## src/rtl/sram_arb_pkg.sv

```systemverilog
// Shared types and constants for the two-port SRAM arbiter.
package sram_arb_pkg;

  typedef enum logic [1:0] {
    IDLE    = 2'd0,
    BUSY    = 2'd1,
    RELEASE = 2'd2
  } arb_state_t;

  localparam logic PORT_MEM = 1'b0;
  localparam logic PORT_AUX = 1'b1;

endpackage

```

## src/rtl/sram_arbiter.sv

```systemverilog
// Arbitrates the single SRAM controller port between the MEM stage (port 0)
// and a secondary word master (port 1), with starvation guard and timeout.
module sram_arbiter
  import sram_arb_pkg::*;
#(
  parameter int ADDR_W       = 16,
  parameter int DATA_W       = 16,
  parameter int STARVE_LIMIT = 4,
  parameter int TIMEOUT      = 15
) (
  input  logic              clk,
  input  logic              rst,
  input  logic              m0_req,
  input  logic              m0_we,
  input  logic [ADDR_W-1:0] m0_addr,
  input  logic [DATA_W-1:0] m0_wdata,
  output logic [DATA_W-1:0] m0_rdata,
  output logic              m0_done,
  output logic              m0_freeze,
  input  logic              m1_req,
  input  logic              m1_we,
  input  logic [ADDR_W-1:0] m1_addr,
  input  logic [DATA_W-1:0] m1_wdata,
  output logic [DATA_W-1:0] m1_rdata,
  output logic              m1_done,
  output logic              m1_freeze,
  output logic              ctl_en,
  output logic              ctl_rd,
  output logic [ADDR_W-1:0] ctl_addr,
  output logic [DATA_W-1:0] ctl_wdata,
  input  logic [DATA_W-1:0] ctl_q,
  input  logic              ctl_ready,
  output logic              err
);

  localparam int SW = $clog2(STARVE_LIMIT + 1);
  localparam int BW = $clog2(TIMEOUT + 1);

  arb_state_t    state_q, state_d;
  logic          win_q;
  logic          sel_aux;
  logic          take;
  logic          finish;
  logic          tmo;
  logic [SW-1:0] starve_cnt;
  logic [BW-1:0] busy_cnt;

  // Port 1 wins when it is alone or has waited out STARVE_LIMIT port-0 grants.
  assign sel_aux = m1_req & (~m0_req | (starve_cnt == SW'(STARVE_LIMIT)));

  assign ctl_en    = (state_q == BUSY);
  assign m0_freeze = m0_req & ~m0_done;
  assign m1_freeze = m1_req & ~m1_done;

  // Next-state and per-cycle event decode.
  always_comb begin
    state_d = state_q;
    take    = 1'b0;
    finish  = 1'b0;
    tmo     = 1'b0;
    unique case (state_q)
      IDLE: begin
        if (m0_req | m1_req) begin
          take    = 1'b1;
          state_d = BUSY;
        end
      end
      BUSY: begin
        // Ready takes priority over a timeout reached on the same edge.
        if (ctl_ready) begin
          finish  = 1'b1;
          state_d = RELEASE;
        end else if (busy_cnt == BW'(TIMEOUT - 1)) begin
          finish  = 1'b1;
          tmo     = 1'b1;
          state_d = RELEASE;
        end
      end
      RELEASE: state_d = IDLE;
      default: state_d = IDLE;
    endcase
  end

  // State register.
  always_ff @(posedge clk) begin
    if (!rst) state_q <= IDLE;
    else      state_q <= state_d;
  end

  // Latch the winning request into the controller-facing registers.
  always_ff @(posedge clk) begin
    if (!rst) begin
      win_q     <= PORT_MEM;
      ctl_rd    <= 1'b1;
      ctl_addr  <= '0;
      ctl_wdata <= '0;
    end else if (take) begin
      if (sel_aux) begin
        win_q     <= PORT_AUX;
        ctl_rd    <= ~m1_we;
        ctl_addr  <= m1_addr;
        ctl_wdata <= m1_wdata;
      end else begin
        win_q     <= PORT_MEM;
        ctl_rd    <= ~m0_we;
        ctl_addr  <= m0_addr;
        ctl_wdata <= m0_wdata;
      end
    end
  end

  // Count cycles spent in BUSY for the timeout.
  always_ff @(posedge clk) begin
    if (!rst)                 busy_cnt <= '0;
    else if (state_q == BUSY) busy_cnt <= busy_cnt + BW'(1);
    else                      busy_cnt <= '0;
  end

  // Count port-0 grants made while port 1 is waiting.
  always_ff @(posedge clk) begin
    if (!rst) begin
      starve_cnt <= '0;
    end else if (state_q == IDLE) begin
      if (take && sel_aux) begin
        starve_cnt <= '0;
      end else if (take && m1_req) begin
        if (starve_cnt != SW'(STARVE_LIMIT)) starve_cnt <= starve_cnt + SW'(1);
      end else if (!m1_req) begin
        starve_cnt <= '0;
      end
    end
  end

  // Completion: done pulse, read data return and sticky timeout flag.
  always_ff @(posedge clk) begin
    if (!rst) begin
      m0_done  <= 1'b0;
      m1_done  <= 1'b0;
      m0_rdata <= '0;
      m1_rdata <= '0;
      err      <= 1'b0;
    end else begin
      m0_done <= 1'b0;
      m1_done <= 1'b0;
      if (finish) begin
        if (win_q == PORT_AUX) begin
          m1_done <= 1'b1;
          if (ctl_rd) m1_rdata <= tmo ? '0 : ctl_q;
        end else begin
          m0_done <= 1'b1;
          if (ctl_rd) m0_rdata <= tmo ? '0 : ctl_q;
        end
        if (tmo) err <= 1'b1;
      end
    end
  end

endmodule
```

## config.mk

```make
export PLATFORM = ihp-sg13g2
export DESIGN_NAME = sram_arbiter
export DESIGN_NICKNAME = d
export VERILOG_FILES = /design/src/rtl/sram_arb_pkg.sv /design/src/rtl/sram_arbiter.sv
export SDC_FILE = /design/constraint.sdc
export NUM_CORES = 1
export LEC_CHECK = 0
export ABC_CLOCK_PERIOD_IN_PS = 1700
export BUFFER_PORTS_ARGS = -buffer_cell sg13g2_buf_4
export CAP_MARGIN = 10
export CELL_PAD_IN_SITES_DETAIL_PLACEMENT = 0
export CELL_PAD_IN_SITES_GLOBAL_PLACEMENT = 1
export CORE_ASPECT_RATIO = 0.9
export CORE_MARGIN = 24
export CORE_UTILIZATION = 42
export DETAILED_ROUTE_END_ITERATION = 12
export GPL_ROUTABILITY_DRIVEN = 1
export PLACE_DENSITY = 0.89
export RECOVER_POWER = 25
export SLEW_MARGIN = 20
export SYNTH_ARGS = -nofsm -noshare
export SYNTH_HDL_FRONTEND = slang
export SYNTH_SLANG_ARGS = --single-unit
```

## constraint.sdc

```tcl
create_clock -name clk -period 1.7 [get_ports clk]
set_input_delay 0.085 -clock clk [delete_from_list [all_inputs] [get_ports clk]]
set_output_delay 0.085 -clock clk [all_outputs]
set_load 0.005 [all_outputs]
```

==> results of run 1 <==
registers in the layout, summed over array words and instances (netlist names):
signal,count
busy_cnt,4
ctl_addr,16
ctl_rd,1
ctl_wdata,16
err,1
m0_done,1
m0_rdata,16
m1_done,1
m1_rdata,16
starve_cnt,3
state_q,2
win_q,1
cell families after synthesis:
logic type / Yosys count / share of synthesized area
AO/OA/AOI/OAI: 112 / 0.147
XOR/XNOR: 2 / 0.00415
buffers and inverters: 49 / 0.0542
flip-flops: 78 / 0.546
multiplexers: 33 / 0.0872
other: 1 / 0.00104
AND/OR/NAND/NOR: 122 / 0.160
power groups by stage:
stage	registers [uW]	clock network (uW)	logic, uW
after floorplan	2680	0	223
after global placement	2690	0	532
after detailed placement	2700	0	540
after CTS	2670	1230	686
after global routing	2670	1310	755
final	2670	1200	695
placed cells by master, fill, tap and decap left out, drive strengths merged:
| cell type | n |
|---|---|
| buf | 181 |
| tiehi | 78 |
| and2 | 34 |
| a21oi | 71 |
| or2 | 2 |
| nand3 | 2 |
| dlygate4sd2 | 33 |
| a21o | 1 |
| nor2b | 7 |
| a22oi | 3 |
| nor3 | 19 |
| dlygate4sd3 | 70 |
| o21ai | 37 |
| inv | 22 |
| dfrbpq | 78 |
| mux2 | 33 |
| xor2 | 2 |
| nand2b | 5 |
| nor4 | 1 |
| nor2 | 14 |
| nand2 | 38 |
critical path, stage by stage, from the launching register on:
cell and delay [ns]:
dfrbpq_1 0.19, or2_2 0.17, nor2_2 0.20, buf_4 0.18, buf_1 0.17, o21ai_1 0.10, a21oi_1 0.10, dlygate4sd3_1 0.39
layer usage:
layer,GRT usage,share of wire,up-vias,wire length [um]
Metal1,-,-,2001,-
Metal2,0.219,0.56,1706,11100
Metal3,0.127,0.40,79,7890
Metal4,0.00606,0.034,0,664
Metal5,0,0,-,0
repair_timing:
action	4_1_cts	5_1_grt
endpoints found under the hold margin	36	4
endpoints found under the setup margin	0	22
setup buffers	0	0
gates resized for setup	0	5
hold buffers	67	3
worst min path at each step:
stage / slack [ns] / end / cells after the start
CTS: 0.006 / m0_rdata[15] / 4
detailed placement: 0.26 / ctl_addr[5] / 3
global placement: 0.25 / ctl_wdata[9] / 3
floorplan: 0.19 / ctl_addr[6] / 2
finish: 0.03 / m1_rdata[3] / 4
global route: 0.004 / m0_rdata[14] / 4
metrics by stage:
stage / power, uW / hold WS, ns / area [sq um] / util
after CTS: 4580 / 0.00588 / 11400 / 0.714
final: 4560 / 0.0278 / 11400 / 0.717
after global placement: 3220 / 0.252 / 9860 / 0.620
after detailed placement: 3240 / 0.255 / 9860 / 0.620
after floorplan: 2910 / 0.187 / 7550 / -
after global routing: 4740 / 0.00420 / 11400 / 0.717
final cells by class:
| type | instances | area share |
|---|---|---|
| Sequential cell | 78 | 0.335 |
| Timing Repair Buffer | 267 | 0.326 |
| Multi-Input combinational cell | 269 | 0.245 |
| Tie cell | 78 | 0.0496 |
| Clock buffer | 17 | 0.0343 |
| Inverter | 20 | 0.00969 |
| Clock inverter | 2 | 0.000953 |
==> metrics.yaml, run 1 <==
clock_tree:
  cts_buffer_depth: 2
  clock_sinks: 78
  cts_root_buffer: "buf_4"
  cts_buffers: 17
  h-tree-depth: 4
  clock_latency_ns: 0.34
  clk_pin_slew_ns: 0.03
  cts_tree: "done"
worst_setup_path:
  setup.worst_path.end_class: "flop"
  required_ns: 1.92
  arrival_ns: 1.83
  worstSetupStartpoint: "state_q[0]"
  r2r_cells: 7
  crit_type: "flop to flop"
  reg2reg_slack_ns: 0.08
  r2r-start: "state_q[0]"
  startpoint_type: "flop"
  crit_end: "ctl_addr[11]"
  cp_max_fo: 7
  timing.rr.end: "ctl_addr[11]"
sta:
  final_hold_viol_count: 0
  max_freq_mhz: 619
  worstMarginPinSlew_ns: 0.344
  rsz0062_at_grt: "false"
  slew_viol_final: 0
  setup_tns_ns: 0
  fin_crit_sh: 0.951
  setup_ws_ns: 0.0835
  finClkSkew_ns: 0.00349
  drv_fanout: 1
  slew_headroom: 0.863
  min_period_ns: 1.62
  finalSetupViolations: 0
placement:
  gp_congestion: 0.574
  dpl.cell_count: 642
  dpl.hpwl_um: 15000
  dpl_worst_slack_ns: 0.398
  portBuffers: 157
yosys:
  ys_seq_area_frac: 0.546
  yosysTopAreaCell: "dfrbpq_1"
  post-synth-top-count-cell: "dfrbpq_1"
  synth-seq-cells: 78
  synth_cell_types: 31
  synth_common_cells: "78 x dfrbpq_1, 70 x a21oi_1, 37 x nand2_1, 37 x o21ai_1, 34 x and2_1"
  syn_avg_cell_area_sq_um: 17.6
  syn-cell-area_sq_mm: 0.00699
  synth_flop_cell: "dfrbpq_1"
  netlist_instances: 397
  yosys.area.top_type_share: 0.546
  synth_area_leaders: "dfrbpq_1 55%, a21oi_1 9.1%, mux2_1 7.0%, o21ai_1 4.8%, and2_1 4.4%"
  yosysWarnings: 1
route:
  drt_drc_violations_left: 0
  via_count: 3786
  vias_per_cell: 5.18
  wl_um: 19600
  wl_per_cell_um: 26.9
  first_iter_violations: 167
  dr.pass1.iters: 4
  postRouteAntennaNets: 0
final_layout:
  multi_input_area_sq_mm: 0.00280
  finalNetCount: 818
  areaGrowthSynthToFinish_pct: 63.3
  seq_area_sq_mm: 0.00382
  num_antenna_cells: 0
  drive_gt1_frac: 0.237
  instances_no_fill: 731
  fillers: 714
floorplanning:
  fp-row-count: 31
  n_tap_cell: 0
  io_pins: 158
  dieArea_sq_mm: 0.0314
  die_y_um: 170
  initial_utilization: 0.439
  core-area_sq_mm: 0.0159
  dieWidth_um: 184
global_routing:
  grt_pass1_vias: 4051
  grt_use_total: 0.0852
  overflow: 0
  antenna_found_initial: 0
  grt_max_degree: 17
  grt_first_pass_wirelength_um: 29400
status:
  status: "complete, but fails checks"
  violations: "max-fanout violations"
pwr:
  p_leak_uw: 0.382
  p_sw_uw: 811
  p_int_uw: 3750
  clkPwrFrac: 0.263
  seqPwrFrac: 0.584
  powerDensity_mw_per_mm2: 400
  swShare: 0.178
  combPwrFrac: 0.152
  ir_drop_mv: 4.89
flow_run:
  max-cap-violations: 0
min_path:
  hp-class: "input pin to flop"
  min_from: "ctl_q[3]"
Note: power is estimated with default switching activity, not from simulation.
==> inputs of run 2 (changes only) <==
--- a/config.mk
+++ b/config.mk
@@ -15,6 +15,7 @@
 export CORE_UTILIZATION = 42
 export DETAILED_ROUTE_END_ITERATION = 12
 export GPL_ROUTABILITY_DRIVEN = 1
+export HOLD_SLACK_MARGIN = 0.08
 export PLACE_DENSITY = 0.89
 export RECOVER_POWER = 25
 export SLEW_MARGIN = 20
==> run 2 against run 1 <==
The flow still finishes with violations (max-fanout violations). Setup slack got worse by 0.0066 ns. Cell area grew 2.4%. Final cell count rose by 2.3%. Sequential cell count did not move. Sequential power about the same. Maximum frequency is 0.41% lower. Wire length grew 2.5%.
==> metrics.yaml, run 2 (same netlist as run 1, synthesis figures left out) <==
worst_setup_path:
  crit_type: "flop to flop"
  required_ns: 1.92
  cp_max_fo: 7
  arrival_ns: 1.84
  setup.worst_path.end_class: "flop"
  startpoint_type: "flop"
sta:
  worstMarginPinSlew_ns: 0.346
  drv_fanout: 1
  slew_viol_final: 0
  holdWs_ns: 0.327
  rsz0062_at_grt: "false"
  finClkSkew_ns: 0.00390
  min_period_ns: 1.62
  final_hold_viol_count: 0
  setup_tns_ns: 0
  slew_headroom: 0.862
  finalSetupViolations: 0
  max_freq_mhz: 616
  fin_crit_sh: 0.955
status:
  status: "complete, but fails checks"
  violations: "max-fanout violations"
clock_tree:
  cts_root_buffer: "buf_4"
  clock_latency_ns: 0.34
  cts_buffers: 17
  post-cts-setup-buffers: 0
  cts_tree: "done"
  cts_buffer_depth: 2
  clk_pin_slew_ns: 0.03
  h-tree-depth: 4
  clock_sinks: 78
floorplanning:
  die_y_um: 170
  dieWidth_um: 184
  n_tap_cell: 0
  io_pins: 158
  fp-row-count: 31
  initial_utilization: 0.439
  core-area_sq_mm: 0.0159
  dieArea_sq_mm: 0.0314
route:
  first_iter_violations: 171
  wl_per_cell_um: 26.9
  postRouteAntennaNets: 0
  via_count: 3861
  drt_drc_violations_left: 0
  vias_per_cell: 5.16
  wl_um: 20100
  dr.pass1.iters: 4
placement:
  gp_congestion: 0.574
  dpl.hpwl_um: 15000
  portBuffers: 157
pwr:
  p_int_uw: 3770
  ir_drop_mv: 5.36
  combPwrFrac: 0.157
  powerDensity_mw_per_mm2: 392
  clkPwrFrac: 0.262
  swShare: 0.178
  p_leak_uw: 0.374
  p_sw_uw: 817
  seqPwrFrac: 0.581
final_layout:
  areaGrowthSynthToFinish_pct: 67.3
  num_antenna_cells: 0
  drive_gt1_frac: 0.230
  final_common_cell: "buf_4"
  finalNetCount: 835
  final_cell_mix: "124 x buf_4, 87 x dlygate4sd3_1, 78 x dfrbpq_1, 78 x tiehi, 69 x a21oi_1"
flow_run:
  max-cap-violations: 0
global_routing:
  grt_pass1_vias: 4136
  grt_use_total: 0.0876
  grt_max_degree: 17
  grt_first_pass_wirelength_um: 30200
  overflow: 0
  antenna_found_initial: 0
min_path:
  hp-class: "flop to flop"
## run 2: changes by cell type in the layout (fill, tap and decap cells not counted)
cell and change:
dlygate4sd3_1 +17, buf_1 +1, buf_2 -1, buf_4 -1, dlygate4sd2_1 +1, nor2b_1 -1
nor2b_2 +1
## run 2: worst paths after layout
path,end,slack (ns),startpoint,cells after the start
setup / recovery,ctl_addr[11],0.08,state_q[0],7
hold / removal,starve_cnt[2],0.33,starve_cnt[2],2
setup reg to reg,ctl_addr[11],0.08,state_q[0],7
hold reg to reg,starve_cnt[2],0.33,starve_cnt[2],2
## run 2: layer usage
| layer | vias to the layer above | GRT usage | wire length [um] |
|---|---|---|---|
| Metal1 | 2028 | - | - |
| Metal2 | 1747 | 0.228 | 11500 |
| Metal3 | 86 | 0.129 | 8050 |
| Metal4 | 0 | 0.00534 | 615 |
| Metal5 | - | 0 | 0 |
## run 2: worst max-delay path, cell delays in order, from the launching register on
cell and delay (ns):
dfrbpq_1 0.19, or2_2 0.17, nor2_2 0.20, buf_4 0.18, buf_1 0.18, o21ai_1 0.10
a21oi_1 0.10, dlygate4sd3_1 0.39
## run 2: layout make-up
class	instances	area, sq um
fillers	683	4220
repair buffers	284	4000
flip-flops and latches	78	3820
multi-input cells	269	2800
tie cells	78	566
clock buffers	17	392
inverters	20	111
clock inverters	2	10.9
## run 2: what timing repair did
action / in CTS / in global routing
resized for setup: 0 / 5
hold buffers: 87 / 0
hold endpoints to repair: 76 / 0
endpoints found under the setup margin: 0 / 22
## run 2: power groups by stage
stage	Combinational [uW]	Sequential, uW	Clock [uW]
after floorplan	223	2680	0
after CTS	715	2670	1230
final	720	2670	1200
after detailed placement	540	2700	0
after global placement	532	2690	0
after global routing	782	2680	1310
## run 2: through the flow
step | power, uW | std cells | area (sq um) | util | setup slack, ns
final | 4590 | 748 | 11700 | 0.735 | 0.0769
after global routing | 4760 | 748 | 11700 | 0.735 | 0.00435
after CTS | 4610 | 748 | 11700 | 0.734 | 0.0734
after detailed placement | 3240 | 642 | 9860 | 0.620 | 0.398
after global placement | 3220 | 642 | 9860 | 0.620 | 0.466
after floorplan | 2910 | 474 | 7550 | - | 0.625
==> inputs of run 3 (changes only) <==
==> constraint.sdc (replaced) <==
create_clock -name clk -period 1.7 [get_ports clk]
set_input_delay 0.17 -clock clk [delete_from_list [all_inputs] [get_ports clk]]
set_output_delay 0.17 -clock clk [all_outputs]
set_load 0.005 [all_outputs]
==> run 3 against run 2 <==
The flow still finishes with violations (max-fanout violations). Setup slack better by 0.028 ns. Register-to-register slack better by 0.03 ns. Sequential share of layout area up 0.98 points. Critical endpoint is now ctl_wdata[7]. Largest cell class is now flip-flops and latches. Count of clock-buffer cells in the layout unchanged.
==> metrics.yaml, run 3 (same netlist as run 1, synthesis figures left out) <==
final_layout:
  areaGrowthSynthToFinish_pct: 62.5
  drive_gt1_frac: 0.241
  num_antenna_cells: 0
  final_common_cell: "buf_4"
  final_cell_mix: "131 x buf_4, 78 x dfrbpq_1, 78 x tiehi, 69 x a21oi_1, 67 x dlygate4sd3_1"
  stdcell_area_sq_mm: 0.0114
  finalNetCount: 814
  instances_no_fill: 727
sta:
  rsz0062_at_grt: "false"
  final_hold_viol_count: 0
  worstMarginPinSlew_ns: 0.352
  min_period_ns: 1.59
  slew_viol_final: 0
  finalSetupViolations: 0
  finClkSkew_ns: 0.00298
  fin_crit_sh: 0.938
  setup_tns_ns: 0
  drv_fanout: 1
  max_freq_mhz: 627
  slew_headroom: 0.860
floorplanning:
  die_y_um: 170
  n_tap_cell: 0
  dieArea_sq_mm: 0.0314
  dieWidth_um: 184
  io_pins: 158
  core-area_sq_mm: 0.0159
  fp-row-count: 31
  initial_utilization: 0.439
route:
  wl_um: 19300
  drt_drc_violations_left: 0
  first_iter_violations: 213
  postRouteAntennaNets: 0
  wl_per_cell_um: 26.6
  dr.pass1.iters: 4
  vias_per_cell: 5.12
  via_count: 3725
clock_tree:
  clock_latency_ns: 0.33
  clk_pin_slew_ns: 0.03
  post-cts-setup-buffers: 0
  cts_tree: "done"
  clock_sinks: 78
  cts_root_buffer: "buf_4"
  h-tree-depth: 4
  cts_buffers: 17
  cts_buffer_depth: 2
global_routing:
  grt_use_total: 0.0828
  overflow: 0
  grt_max_degree: 17
  grt_pass1_vias: 4022
  grt_first_pass_wirelength_um: 28700
  antenna_found_initial: 0
worst_setup_path:
  startpoint_type: "flop"
  crit_type: "flop to flop"
  r2r-start: "starve_cnt[2]"
  r2r_cells: 7
  arrival_ns: 1.81
  setup.worst_path.end_class: "flop"
  reg2reg_slack_ns: 0.11
  timing.rr.end: "ctl_wdata[7]"
  required_ns: 1.91
  cp_max_fo: 8
pwr:
  p_leak_uw: 0.386
  ir_drop_mv: 7.93
  powerDensity_mw_per_mm2: 398
  swShare: 0.171
  p_sw_uw: 774
  p_int_uw: 3750
  combPwrFrac: 0.151
  clkPwrFrac: 0.259
  seqPwrFrac: 0.590
min_path:
  hold_depth: 4
  hp-class: "input pin to flop"
  min_from: "ctl_q[0]"
  hold_end: "m1_rdata[0]"
placement:
  dpl.cell_count: 641
  portBuffers: 157
  dpl.hpwl_um: 14900
  gp_congestion: 0.570
  placed_area_sq_mm: 0.00987
status:
  violations: "max-fanout violations"
  status: "complete, but fails checks"
flow_run:
  max-cap-violations: 0
[run 3: stage by stage]
step	setup WS [ns]	util	power, uW	hold slack, ns
2_1_floorplan	0.625	-	2910	0.272
3_3_place_gp	0.457	0.620	3220	0.308
3_5_place_dp	0.373	0.620	3240	0.324
4_1_cts	0.0302	0.714	4560	0.0987
5_1_grt	0.00909	0.714	4700	0.0864
6_report	0.105	0.714	4520	0.109
[run 3: how the worst max path moves through the flow]
| stage | from | to |
|---|---|---|
| finish | starve_cnt[2] | ctl_wdata[7] |
| global route | starve_cnt[2] | ctl_addr[8] |
| CTS | starve_cnt[2] | ctl_wdata[5] |
| detailed placement | m1_req | ctl_wdata[9] |
| global placement | busy_cnt[1] | m1_rdata[5] |
| floorplan | busy_cnt[1] | m0_rdata[6] |
[run 3: what timing repair did]
action,4_1_cts,5_1_grt
setup endpoints to repair,0,19
hold buffers,67,0
gates resized for setup,0,6
endpoints found under the hold margin,36,0
[run 3: area by class of cell]
class	instances	area, sq um
Fill cell	710	4560
Sequential cell	78	3820
Timing Repair Buffer	263	3670
Multi-Input combinational cell	269	2790
Tie cell	78	566
Clock buffer	17	392
Inverter	20	109
Clock inverter	2	10.9
[run 3: worst max-delay path, cell delays in order, from the launching register on]
cell and delay (ns):
dfrbpq_1 0.21, nor2b_1 0.20, a21o_1 0.22, buf_2 0.16, buf_2 0.15, a21oi_1 0.09
a21oi_1 0.08, dlygate4sd3_1 0.37
[run 3: per-layer routing]
metal   share of wire  up-vias  wire length [um]  GRT usage
Metal4          0.043        2               834    0.00549
Metal2           0.56     1648             10700      0.212
Metal1              -     1982                 -          -
Metal5        0.00036        -                 7          0
Metal3           0.40       93              7750      0.125
[run 3: power by group through the flow]
stage,clock (uW),combinational (uW),sequential (uW)
final,1170,681,2670
after global routing,1280,739,2680
after CTS,1200,683,2670
after detailed placement,0,540,2700
after global placement,0,533,2690
after floorplan,0,223,2680
